`src/rtl/l23_rd_stream_ctrl.sv`:
```
// rtl/l23_rd_stream_ctrl.sv - packet buffer read side to AXI-Stream master, one character per beat
module l23_rd_stream_ctrl #(
  parameter int DATA_W = 8
) (
  input  logic              clk,
  input  logic              rst,
  input  logic              rd_greenflag,
  input  logic              tlast_flag,
  input  logic [DATA_W-1:0] ram_q,
  output logic              rd_char_incr,
  output logic              rd_char_setzero,
  output logic              rd_line_incr,
  output logic [DATA_W-1:0] m_axis_tdata,
  output logic              m_axis_tvalid,
  output logic              m_axis_tlast,
  input  logic              m_axis_tready
);

  typedef enum logic [1:0] {
    IDLE   = 2'd0,
    STREAM = 2'd1,
    DRAIN  = 2'd2,
    SETTLE = 2'd3
  } state_t;

  state_t            state;
  state_t            state_nxt;

  // One read in flight: RAM data arrives the cycle after issue.
  logic              inflight;
  logic              inflight_last;

  // Two-entry output FIFO; entry 0 is the head driving the stream.
  logic [1:0]        fifo_cnt;
  logic [DATA_W-1:0] fifo_data0;
  logic [DATA_W-1:0] fifo_data1;
  logic              fifo_last0;
  logic              fifo_last1;

  logic              pop;
  logic              push;
  logic              issue;
  logic              line_done;
  logic [2:0]        credit_used;

  // tvalid comes only from the registered FIFO count, never from tready.
  assign m_axis_tvalid = (fifo_cnt != 2'd0);
  assign m_axis_tdata  = fifo_data0;
  assign m_axis_tlast  = fifo_last0 & m_axis_tvalid;

  assign pop         = m_axis_tvalid & m_axis_tready;
  assign push        = inflight;
  // Slots already claimed after this cycle's pop; at most two may be outstanding.
  assign credit_used = {1'b0, fifo_cnt} + {2'b00, inflight} - {2'b00, pop};
  assign line_done   = (state == DRAIN) & pop & m_axis_tlast;

  // State register
  always_ff @(posedge clk) begin
    if (rst) begin
      state <= IDLE;
    end else begin
      state <= state_nxt;
    end
  end

  // Next-state logic; greenflag is only consulted in IDLE
  always_comb begin
    state_nxt = state;
    case (state)
      IDLE:    if (rd_greenflag) state_nxt = STREAM;
      STREAM:  if (issue && tlast_flag) state_nxt = DRAIN;
      DRAIN:   if (line_done) state_nxt = SETTLE;
      SETTLE:  state_nxt = IDLE;
      default: state_nxt = IDLE;
    endcase
  end

  // Output logic: read issue under credit, line release on the accepted tlast beat
  always_comb begin
    issue           = (state == STREAM) && (credit_used < 3'd2);
    rd_char_incr    = issue;
    rd_line_incr    = line_done;
    rd_char_setzero = line_done;
  end

  // In-flight read tracking; carries the end-of-line mark alongside the data
  always_ff @(posedge clk) begin
    if (rst) begin
      inflight      <= 1'b0;
      inflight_last <= 1'b0;
    end else begin
      inflight <= issue;
      if (issue) inflight_last <= tlast_flag;
    end
  end

  // Output FIFO; the head only changes on a pop, keeping tdata/tlast stable under backpressure
  always_ff @(posedge clk) begin
    if (rst) begin
      fifo_cnt   <= 2'd0;
      fifo_data0 <= '0;
      fifo_data1 <= '0;
      fifo_last0 <= 1'b0;
      fifo_last1 <= 1'b0;
    end else begin
      case ({push, pop})
        2'b10: begin
          if (fifo_cnt == 2'd0) begin
            fifo_data0 <= ram_q;
            fifo_last0 <= inflight_last;
          end else begin
            fifo_data1 <= ram_q;
            fifo_last1 <= inflight_last;
          end
          fifo_cnt <= fifo_cnt + 2'd1;
        end
        2'b01: begin
          fifo_data0 <= fifo_data1;
          fifo_last0 <= fifo_last1;
          fifo_cnt   <= fifo_cnt - 2'd1;
        end
        2'b11: begin
          if (fifo_cnt == 2'd1) begin
            fifo_data0 <= ram_q;
            fifo_last0 <= inflight_last;
          end else begin
            fifo_data0 <= fifo_data1;
            fifo_last0 <= fifo_last1;
            fifo_data1 <= ram_q;
            fifo_last1 <= inflight_last;
          end
        end
        default: begin
        end
      endcase
    end
  end

endmodule

```
`config.mk`:
```
export PLATFORM = ihp-sg13g2
export DESIGN_NAME = l23_rd_stream_ctrl
export DESIGN_NICKNAME = d
export VERILOG_FILES = /design/src/rtl/l23_rd_stream_ctrl.sv
export SDC_FILE = /design/constraint.sdc
export NUM_CORES = 1
export LEC_CHECK = 0
export BUFFER_PORTS_ARGS = -buffer_cell sg13g2_buf_4
export CAP_MARGIN = 20
export CORE_ASPECT_RATIO = 0.9
export CORE_MARGIN = 17
export CORE_UTILIZATION = 52
export DETAILED_ROUTE_END_ITERATION = 7
export GPL_TIMING_DRIVEN = 0
export PLACE_DENSITY = 0.75
export SLEW_MARGIN = 20
export SYNTH_ARGS = -nofsm -noshare
export SYNTH_HDL_FRONTEND = slang
export SYNTH_SLANG_ARGS = --single-unit
```
`constraint.sdc`:
```
create_clock -name clk -period 2 [get_ports clk]
set_input_delay 0.4 -clock clk [delete_from_list [all_inputs] [get_ports clk]]
set_output_delay 0.4 -clock clk [all_outputs]
set_load 0.02 [all_outputs]
```
# == After elaboration in Yosys (flattened, before gate mapping) ==
# Cells that the tools add are included.
# op_classes
addsub,4
n_lt_le_gt_ge,1
n_eq_ne,13
mux,17
n_bitwise,4
n_reduce_logical,11
# op_table
op,n
2-to-1 mux 8 bit,4
one-hot mux 8 bit (3 select lines),1
one-hot mux 8 bit (2 select lines),1
"inequality test 2 bit, second input constant",6
"equality test 2 bit, second input constant",4
one-hot mux 2 bit (4 select lines),1
"equality test 2 x 1 -> 1 bit, second input constant",3
2-to-1 mux 2 bit,3
AND reduction 3 bit,2
nonzero test 2 bit,3
AND 1 bit,4
logical NOT 2 bit,2
2-to-1 mux 1 bit,4
one-hot mux 2 bit (2 select lines),1
adder 2 x 1 -> 3 bit,1
"< comparator 3 x 2 -> 1 bit, second input constant",1
one-hot mux 1 bit (3 select lines),1
nonzero test 3 bit,1
subtractor 3 x 1 -> 3 bit,1
"adder 2 x 1 -> 2 bit, second input constant",1
logical AND 1 bit,2
one-hot mux 1 bit (2 select lines),1
AND reduction 2 bit,1
"subtractor 2 x 1 -> 2 bit, second input constant",1
# word_totals
regBits,24
output_inout_bits,13

# == Longest topological paths before layout ==
# Gate-level depths: netlist of run 1.
# logic_depth
ltp_word,8
ltp_mapped,7
ltp_nobuf,4

# == Least setup slack after synthesis of run 1 ==
# No wires, ideal clock.
# synth_timing
path_kind,input-to-output
startpoint,input port m_axis_tready
endpoint,output port rd_line_incr
arrival_ns,1.046
t_required_ns,1.600
path_slack_ns,0.554
cell_stages,3
n_path_buf,1
cell_sequence,inv_1 > nor4_1 > buf_1
# synth_between
elab_chain_len,3
# synth_rtl
item,line_no,source
"start, declared",16,input logic m_axis_tready
AND 1 bit,51,assign pop = m_axis_tvalid & m_axis_tready;
AND 1 bit (2 in series),55,assign line_done = (state == DRAIN) & pop & m_axis_tlast;
"end, declared",12,"output logic rd_line_incr,"
# No other way between the ends.

# == Worst setup path after layout of run 1 ==
# layout_timing
startpoint,register fifo_cnt[1]
endpoint,output port rd_line_incr
# layout_between
elab_chain_len,4
word_cells_on_any_way,5
# layout_rtl
item,line_no,source
"start, declared",34,logic [1:0] fifo_cnt;
"start signal, assigned",115,fifo_cnt <= fifo_cnt + 2'd1;
"start signal, assigned",120,fifo_cnt <= fifo_cnt - 2'd1;
nonzero test 2 bit (*),47,assign m_axis_tvalid = (fifo_cnt != 2'd0);
AND 1 bit,51,
AND 1 bit,55,
AND 1 bit (*),55,
# Every way passes the cells marked *; elsewhere a longest branch is shown, timed or not.

==> impl_summary.log, run 1 <==
INFO  metric final_core_util = 0.706
INFO  metric number_of_nets_in_the_layout = 222
INFO  metric antenna_violations_before_repair = 0
INFO  metric setup_crit_start = fifo_cnt[1]
INFO  metric crit_path_top_delay_cell = nor4_1
INFO  metric count_of_buffers_inserted_at_the_top_level_ports = 25
INFO  metric cts_inserted_buffers = 5
INFO  metric flow.area_growth_from_synthesis = 28.1%
INFO  metric detailed_place_hpwl = 3500 um
INFO  metric chipHeight = 97.8 um
INFO  metric crit_fanout = 8
INFO  metric post_synth.cell_area_avg = 16.1 sq um
INFO  metric shortest_period_the_worst_path_allows = 1630 ps
INFO  metric highest_clock_rate = 613 MHz
INFO  metric groute.usage.overall = 0.0656
INFO  metric rsz0062_at_grt = no
INFO  metric clk_path_buf_depth = 2
INFO  metric dr_total_vias = 1,152
INFO  metric ys_ff_latch = 24
INFO  metric fraction_of_final_layout_cells_sized_beyond_drive_strength_1 = 0.184
INFO  metric crit_top_cell = buf_1
INFO  metric antenna-diode-count = 0
INFO  metric clock_pin_slew_on_the_worst_setup_and_hold_paths = 40 ps
INFO  metric reg2reg_slack = 630 ps
INFO  metric cts_htree_levels = 2
INFO  metric postRouteWirelength = 4430 um
INFO  metric timing_worst_slew_pin_value = 272 ps
INFO  metric worstSetupEndpoint = rd_line_incr
INFO  metric cts.sink_count = 24
INFO  metric tritoncts_clock_tree = done
INFO  metric routed_wire_per_std_cell = 21.4 um
INFO  metric final-max-slew-violation-count = 0
INFO  metric yosysWarningCount = 1
INFO  metric critical_path.reg2reg.startpoint = fifo_cnt[1]
INFO  metric antenna_violating_nets_post_route = 0
INFO  metric rr_worst_depth = 9
INFO  metric endpoint_kind = output pin
INFO  metric cts_resized = 0
INFO  metric synth_cell_type_count = 24
INFO  metric fp.coreArea = 4270 sq um
INFO  metric first_global_vias = 1,174
INFO  metric regToRegEndpoint = m_axis_tdata[7]
INFO  metric hold_buffers = 0
INFO  metric drt_drc_violations_left = 0
INFO  metric timing.slew.headroom = 0.892
INFO  metric rows = 16
INFO  metric timing.critical_path.slowest_cell_delay = 240 ps
INFO  metric synthesis.area = 2350 sq um
INFO  metric power_density = 350 nW/um^2
INFO  metric grt_pass1_wl = 7260 um
INFO  metric nFillCells = 211
INFO  metric cp-start-kind = flip-flop
INFO  metric cts.repair_timing.setup_buffer_count = 0
INFO  metric via_per_inst = 5.57
INFO  metric min-delay-path-class = flip-flop to flip-flop
INFO  metric crit_type = flip-flop to output pin
INFO  metric run_status = finished clean
INFO  metric maximum_number_of_pins_on_one_net_before_global_route_repair = 9
INFO  metric drt_pre_antenna_iters = 4
INFO  metric starting_density = 0.551
INFO  metric clock-skew-final = 4.14 ps
INFO  metric critical_path_arrival = 1230 ps
INFO  metric period_share = 0.815
INFO  metric fin_area = 3010 sq um
INFO  metric final_sum_of_negative_setup_slack = 0 ps
INFO  metric postSynthCellCount = 146
INFO  metric max-cap-violations = 0
INFO  metric vdd_ir_drop_max = 0.00217 V
INFO  metric taps = 0
INFO  metric grt_overflow_total = 0
INFO  metric multi_input_comb_area = 954 sq um
INFO  metric insertion_delay = 200 ps
INFO  metric finalHoldViolCount = 0
INFO  metric die_w = 105 um
INFO  metric yosysSeqAreaShare = 0.500
INFO  metric postPlaceCellArea = 2940 sq um
INFO  metric finalWeightedCongestion = 0.455
INFO  metric power = 1060 uW
INFO  metric clock_tree_root_buffer_cell = buf_4
INFO  metric leakage = 0.0973 uW
INFO  metric ioPinCount = 26
INFO  metric required = 1600 ps
INFO  metric crit_chain = buf_16, buf_1, nor2_2, nor4_1, buf_1, buf_4
INFO  metric setup_viol = 0
INFO  metric detail_route.iter0.violations = 85
INFO  metric fanout_violations = 0
INFO  metric die_area = 10,300 sq um
INFO  metric ff_latch_area = 1180 sq um
INFO  metric finalHoldWorstSlack = 300 ps
-- Yosys cell counts (all sizes together) --
master,count,area share
nor2b,4,0.015
inv,8,0.019
a21oi,22,0.087
nor4,4,0.023
nand2b,3,0.012
nor3,1,0.0039
a21o,3,0.016
and2,9,0.035
buf,10,0.073
tiehi,1,0.0031
dfrbpq,24,0.50
nand2,23,0.071
nor2,7,0.023
mux2,1,0.0085
a221oi,1,0.0062
xnor2,1,0.0062
o21ai,16,0.062
a22oi,8,0.037
-- per-layer routing --
layer   share of wire  wire [um]  GRT usage
Metal2           0.53       2370      0.167
Metal3           0.44       1930      0.104
Metal4          0.028        126          0
Metal5        0.00068          3          0
-- critical path: cells and delay by family (launching register included) --
kind | cells | cell delay (ps)
buffers and inverters | 4 | 480
and+or+nand+nor | 2 | 340
DFF | 1 | 220
-- power by group --
| group | switching [uW] | total, uW | internal, uW |
|---|---|---|---|
| clock network | 102 | 194 | 92.2 |
| logic | 79.9 | 158 | 77.5 |
| registers | 14.7 | 705 | 690 |
| total | 196 | 1060 | 860 |
-- worst min-delay path by stage --
stage	start	end	slack, ps	depth (start not counted)
after floorplan	fifo_data1[0]	fifo_data1[0]	270	2
after detailed placement	fifo_data1[0]	fifo_data1[0]	290	2
final	fifo_data1[5]	fifo_data1[5]	300	2
after global placement	fifo_data1[1]	fifo_data1[1]	280	2
after CTS	fifo_data1[0]	fifo_data1[0]	300	2
after global routing	fifo_data1[7]	fifo_data1[7]	320	2
-- registers in the layout, indices dropped and copies added (netlist names) --
name	flops
fifo_last1	1
fifo_last0	1
m_axis_tdata	8
inflight_last	1
inflight	1
fifo_cnt	2
state	2
fifo_data1	8
-- cells by family after synthesis --
group	count (synthesis)	synth area share
AOI/OAI and AO/OA	50	0.208
xor gates and xnor gates	1	0.00617
buffers and inverters	18	0.0918
DFF	24	0.500
muxes	1	0.00848
other	1	0.00308
and+or+nand+nor	51	0.183
-- layout make-up --
class / count / area share
sequential: 24 / 0.390
multi-input combinational: 103 / 0.317
inverter: 8 / 0.0144
clock buffer: 5 / 0.0241
timing repair buffer: 33 / 0.140
tie: 24 / 0.0578
buffer: 10 / 0.0572
-- cell usage in the layout (no fill, tap or decap) --
cell type  instances
o21ai_1           16
mux2_2             1
nand2_1           23
nand2b_1           3
a21oi_1           21
dfrbpq_1          24
tiehi             24
nor2_2             1
xnor2_1            1
buf_1             14
buf_4             31
a22oi_1            8
nor3_1             1
buf_16             2
nor2_1             6
nor4_2             1
a221oi_1           1
buf_8              1
a21o_1             3
a21oi_2            1
nor2b_1            4
and2_1             9
nor4_1             3
inv_1              8
-- through the flow --
step                cells  setup WS, ps
finish                207           370
detailed placement    202           598
CTS                   207           368
global placement      194           610
floorplan             169           554
global route          207           249
Power figures use the tool's default switching activity.
==> run 2, diff against run 1 <==
--- a/config.mk
+++ b/config.mk
@@ -9,7 +9,7 @@
 export CAP_MARGIN = 20
 export CORE_ASPECT_RATIO = 0.9
 export CORE_MARGIN = 17
-export CORE_UTILIZATION = 52
+export CORE_UTILIZATION = 50
 export DETAILED_ROUTE_END_ITERATION = 7
 export GPL_TIMING_DRIVEN = 0
 export PLACE_DENSITY = 0.75
==> constraint.sdc (replaced) <==
create_clock -name clk -period 1.5 [get_ports clk]
set_input_delay 0.3 -clock clk [delete_from_list [all_inputs] [get_ports clk]]
set_output_delay 0.3 -clock clk [all_outputs]
set_load 0.02 [all_outputs]
==> run 2 against run 1 <==
Sequential share of layout area shrank 0.26 points. First-iteration DRC count shrank 19%. Die area grew 2.6%. Register-to-register slack lost 520 ps. Non-clock buffer count grew 1. Clock power grew 31%. Wire length grew 4.3%. Worst hold slack lost 21 ps. Global-route usage shrank 0.11 points. Final area grew 0.66%. Clock skew shrank 2.3 ps. Largest cell class unchanged. Largest power group unchanged.
==> impl_summary.log, run 2 (synthesis results as in run 1) <==
INFO  metric dr_total_vias = 1,166
INFO  metric via_per_inst = 5.61
INFO  metric sequential_fraction_of_design_power = 0.668
INFO  metric min-delay-path-class = input pin to flip-flop
INFO  metric starting_density = 0.540
INFO  metric switching_share = 0.186
INFO  metric finalHoldViolCount = 0
INFO  metric insertion_delay = 180 ps
INFO  metric final-max-slew-violation-count = 0
INFO  metric placed_cells_incl_taps = 202
INFO  metric power.share.combinational = 0.152
INFO  metric timing.critical_path.slowest_cell_delay = 220 ps
INFO  metric detail_route.iter0.violations = 69
INFO  metric routed_wire_per_std_cell = 22.2 um
INFO  metric clk_path_buf_depth = 2
INFO  metric drt_drc_violations_left = 0
INFO  metric cp-start-kind = flip-flop
INFO  metric drt_pre_antenna_iters = 4
INFO  metric grt_overflow_total = 0
INFO  metric groute.usage.overall = 0.0645
INFO  metric critPathTopFamily = buffers and inverters
INFO  metric power_density = 464 nW/um^2
INFO  metric taps = 0
INFO  metric critical_path_arrival = 1110 ps
INFO  metric crit_path_top_delay_cell = dfrbpq_1
INFO  metric required = 1200 ps
INFO  metric grt_pass1_wl = 7470 um
INFO  metric vdd_ir_drop_max = 0.00362 V
INFO  metric shortest_period_the_worst_path_allows = 1410 ps
INFO  metric cts.sink_count = 24
INFO  metric mostFrequentLayoutCells = buf_4 (31), dfrbpq_1 (24), tiehi (24), nand2_1 (23), a21oi_1 (21)
INFO  metric setup_viol = 0
INFO  metric antenna_violating_nets_post_route = 0
INFO  metric clock_tree_root_buffer_cell = buf_4
INFO  metric crit_chain = buf_16, buf_1, nor2_2, nor4_2, buf_2, buf_4
INFO  metric final_sum_of_negative_setup_slack = 0 ps
INFO  metric power.internal = 1150 uW
INFO  metric cts_htree_levels = 2
INFO  metric net-switching-power = 262 uW
INFO  metric antenna_violations_before_repair = 0
INFO  metric fp.coreArea = 4350 sq um
INFO  metric endpoint_kind = output pin
INFO  metric ioPinCount = 26
INFO  metric first_global_vias = 1,200
INFO  metric clock_pin_slew_on_the_worst_setup_and_hold_paths = 40 ps
INFO  metric postRouteWirelength = 4620 um
INFO  metric antenna-diode-count = 0
INFO  metric timing.slew.headroom = 0.903
INFO  metric crit_fanout = 8
INFO  metric hold_buffers = 0
INFO  metric cts_inserted_buffers = 5
INFO  metric rows = 16
INFO  metric layout.cells.non_filler = 208
INFO  metric highest_clock_rate = 710 MHz
INFO  metric timing_worst_slew_pin_value = 243 ps
INFO  metric layout_commonest_cell = buf_4
INFO  metric clock_power_share = 0.180
INFO  metric chipHeight = 99.1 um
INFO  metric multi_input_comb_area = 965 sq um
INFO  metric die_area = 10,500 sq um
INFO  metric clock-skew-final = 1.87 ps
INFO  metric ff_latch_area = 1180 sq um
INFO  metric maximum_number_of_pins_on_one_net_before_global_route_repair = 9
INFO  metric number_of_nets_in_the_layout = 223
INFO  metric run_status = finished clean
INFO  metric die_w = 106 um
INFO  metric fraction_of_final_layout_cells_sized_beyond_drive_strength_1 = 0.192
INFO  metric tritoncts_clock_tree = done
INFO  metric count_of_buffers_inserted_at_the_top_level_ports = 25
INFO  metric detailed_place_hpwl = 3690 um
INFO  metric worstPathBufferInverterCount = 4
INFO  metric crit_type = flip-flop to output pin
INFO  metric finalHoldWorstSlack = 279 ps
INFO  metric fanout_violations = 0
INFO  metric timing.final.ws_setup = 91.3 ps
INFO  metric post-place-ws = 112 ps
INFO  metric leakage = 0.101 uW
INFO  metric period_share = 0.939
INFO  metric flow.area_growth_from_synthesis = 28.9%
INFO  metric max-cap-violations = 0
INFO  metric finalWeightedCongestion = 0.454
INFO  metric nFillCells = 214
[run 2: layout make-up]
class	instances	share of cell area
buffer	10	0.0568
clock buffer	5	0.0239
inverter	8	0.0144
multi-input combinational	103	0.318
sequential	24	0.388
tie	24	0.0574
timing repair buffer	34	0.142
[run 2: final timing paths]
path | slack (ps) | cells past startpoint | start | to
hold / removal | 280 | 2 | rst | fifo_data1[1]
setup / recovery | 90 | 6 | fifo_cnt[1] | rd_char_setzero
hold reg to reg | 300 | 2 | fifo_data1[3] | fifo_data1[3]
setup reg to reg | 110 | 9 | fifo_cnt[1] | fifo_last0
[run 2: per-stage QoR]
step / instance area, sq um / power (uW) / util
6_report: 3030 / 1410 / 0.697
2_1_floorplan: 2520 / 1070 / -
5_1_grt: 3030 / 1460 / 0.697
3_5_place_dp: 2940 / 1160 / 0.675
3_3_place_gp: 2880 / 1150 / 0.662
4_1_cts: 3020 / 1410 / 0.695
[run 2: metal layers]
layer	vias up	GRT usage	part of all wire	wire [um]
Metal1	619	-	-	-
Metal2	528	0.164	0.54	2510
Metal3	19	0.101	0.44	2040
Metal4	0	0	0.015	69
Metal5	-	0	0	0
[run 2: power groups by stage]
stage	logic, uW	registers [uW]	clock network, uW
global placement	201	950	0
finish	213	941	254
floorplan	109	960	0
global route	232	944	281
detailed placement	210	952	0
CTS	212	941	257
[run 2: timing repair]
item / CTS / global route
setup buffers: 0 / 1
gates resized for setup: 1 / 0
cloned: 0 / 0
pin swaps: 0 / 1
endpoints found under the setup margin: 2 / 2
==> run 3, diff against run 2 <==
--- a/config.mk
+++ b/config.mk
@@ -7,7 +7,6 @@
 export LEC_CHECK = 0
 export BUFFER_PORTS_ARGS = -buffer_cell sg13g2_buf_4
 export CAP_MARGIN = 20
-export CORE_ASPECT_RATIO = 0.9
 export CORE_MARGIN = 17
 export CORE_UTILIZATION = 50
 export DETAILED_ROUTE_END_ITERATION = 7
==> run 3 against run 2 <==
Sequential power is 0.7% lower. Global-route usage rose by 0.12 points. Worst hold slack lost 24 ps. Via count decreased by 1.6%. Core utilization down 1.2 points. Final area shrank 1.1%. Clock power is 22% lower.
==> impl_summary.log, run 3 (synthesis results as in run 1) <==
INFO  metric finalHoldViolCount = 0
INFO  metric endpoint_kind = output pin
INFO  metric critical_path_arrival = 1110 ps
INFO  metric max-cap-violations = 0
INFO  metric groute.usage.overall = 0.0658
INFO  metric layout.cells.non_filler = 207
INFO  metric timing_worst_slew_pin_value = 223 ps
INFO  metric cts.sink_count = 24
INFO  metric fanout_violations = 0
INFO  metric worst_min_delay_path_startpoint = rst
INFO  metric fraction_of_final_layout_cells_sized_beyond_drive_strength_1 = 0.193
INFO  metric timing.critical_path.slowest_cell_delay = 230 ps
INFO  metric shortest_period_the_worst_path_allows = 1410 ps
INFO  metric ioPinCount = 26
INFO  metric maximum_number_of_pins_on_one_net_before_global_route_repair = 9
INFO  metric insertion_delay = 200 ps
INFO  metric reg2reg_slack = 160 ps
INFO  metric timing.slew.headroom = 0.911
INFO  metric setup_viol = 0
INFO  metric finalHoldWorstSlack = 255 ps
INFO  metric timing.final.ws_setup = 91.3 ps
INFO  metric rr_worst_depth = 9
INFO  metric number_of_nets_in_the_layout = 222
INFO  metric antenna-diode-count = 0
INFO  metric required = 1200 ps
INFO  metric dr_total_vias = 1,147
INFO  metric grt_pass1_wl = 7520 um
INFO  metric hold_path_depth = 2
INFO  metric die_w = 103 um
INFO  metric cts.repair_timing.setup_buffer_count = 0
INFO  metric nFillCells = 221
INFO  metric crit_path_top_delay_cell = dfrbpq_1
INFO  metric mostFrequentLayoutCells = buf_4 (26), dfrbpq_1 (24), tiehi (24), nand2_1 (23), a21oi_1 (21)
INFO  metric via_per_inst = 5.54
INFO  metric first_global_vias = 1,211
INFO  metric worstPathBufferInverterCount = 4
INFO  metric detailed_place_hpwl = 3520 um
INFO  metric critPathTopFamily = buffers and inverters
INFO  metric multi_input_comb_area = 965 sq um
INFO  metric placed_cells_incl_taps = 202
INFO  metric die_area = 10,500 sq um
INFO  metric crit_chain = buf_16, buf_2, nor2_2, nor4_2, buf_1, buf_4
INFO  metric length_of_routed_metal4_wiring = 63 um
INFO  metric crit_fanout = 8
INFO  metric regToRegEndpoint = m_axis_tdata[7]
INFO  metric antenna_violations_before_repair = 0
INFO  metric fp.coreArea = 4380 sq um
INFO  metric layout_commonest_cell = buf_4
INFO  metric grt_overflow_total = 0
INFO  metric critical_path.reg2reg.startpoint = fifo_cnt[1]
INFO  metric wirelength_metal2 = 2510 um
INFO  metric clock_tree_root_buffer_cell = buf_2
INFO  metric final_sum_of_negative_setup_slack = 0 ps
INFO  metric ff_latch_area = 1180 sq um
INFO  metric power_density = 448 nW/um^2
INFO  metric leakage = 0.105 uW
INFO  metric tritoncts_clock_tree = done
INFO  metric starting_density = 0.537
INFO  metric count_of_buffers_inserted_at_the_top_level_ports = 25
INFO  metric finalWeightedCongestion = 0.459
INFO  metric antenna_violating_nets_post_route = 0
INFO  metric flow.area_growth_from_synthesis = 27.4%
INFO  metric cts_inserted_buffers = 5
INFO  metric final_core_util = 0.685
INFO  metric cp-start-kind = flip-flop
INFO  metric cts_htree_levels = 2
INFO  metric clock_pin_slew_on_the_worst_setup_and_hold_paths = 70 ps
INFO  metric min-delay-path-class = input pin to flip-flop
INFO  metric highest_clock_rate = 710 MHz
INFO  metric clk_path_buf_depth = 2
INFO  metric detail_route.iter0.violations = 70
INFO  metric routed_wire_per_std_cell = 21.7 um
INFO  metric crit_type = flip-flop to output pin
INFO  metric period_share = 0.939
INFO  metric post-place-ws = 157 ps
INFO  metric rows = 17
INFO  metric drt_pre_antenna_iters = 4
INFO  metric taps = 0
INFO  metric clock-skew-final = 2.95 ps
INFO  metric run_status = finished clean
INFO  metric metal3RoutedLength = 1920 um
INFO  metric vdd_ir_drop_max = 0.00369 V
INFO  metric drt_drc_violations_left = 0
INFO  metric chipHeight = 103 um
INFO  metric hold_end = fifo_data1[0]
INFO  metric rsz0062_at_grt = no
INFO  metric final-max-slew-violation-count = 0
INFO  metric postRouteWirelength = 4490 um
[run 3: final cells by class]
class,instances,area share
tie,24,0.0581
buffer,10,0.0575
multi-input combinational,103,0.322
timing repair buffer,33,0.141
inverter,8,0.0145
sequential,24,0.392
clock buffer,5,0.0151
[run 3: metal layers]
metal,track usage,part of all wire,vias up
Metal1,-,-,617
Metal2,0.173,0.56,513
Metal3,0.0989,0.43,17
Metal4,0.000924,0.014,0
Metal5,0,0,-
[run 3: per-stage QoR]
| step | total power (uW) | cell area [sq um] |
|---|---|---|
| after global routing | 1400 | 3000 |
| final | 1340 | 3000 |
| after CTS | 1350 | 3000 |
| after global placement | 1150 | 2880 |
| after floorplan | 1070 | 2520 |
| after detailed placement | 1160 | 2940 |
[run 3: worst max-delay path by stage]
stage	from	end	cells past startpoint
floorplan	m_axis_tready	rd_line_incr	3
global placement	m_axis_tready	rd_line_incr	5
detailed placement	fifo_cnt[1]	fifo_last0	9
CTS	fifo_cnt[1]	rd_line_incr	6
global route	fifo_cnt[1]	rd_line_incr	6
finish	fifo_cnt[1]	rd_line_incr	6
[run 3: where the power goes]
group,internal [uW],switching [uW]
logic,103,106
clock network,66.9,131
registers,914,20.2
total,1080,258
[run 3: timing repair]
| action | 4_1_cts | 5_1_grt |
|---|---|---|
| gates resized for setup | 1 | 1 |
| gates cloned | 0 | 0 |
| endpoints found under the setup margin | 2 | 4 |
| endpoints found under the hold margin | 0 | 0 |
| hold buffers | 0 | 0 |
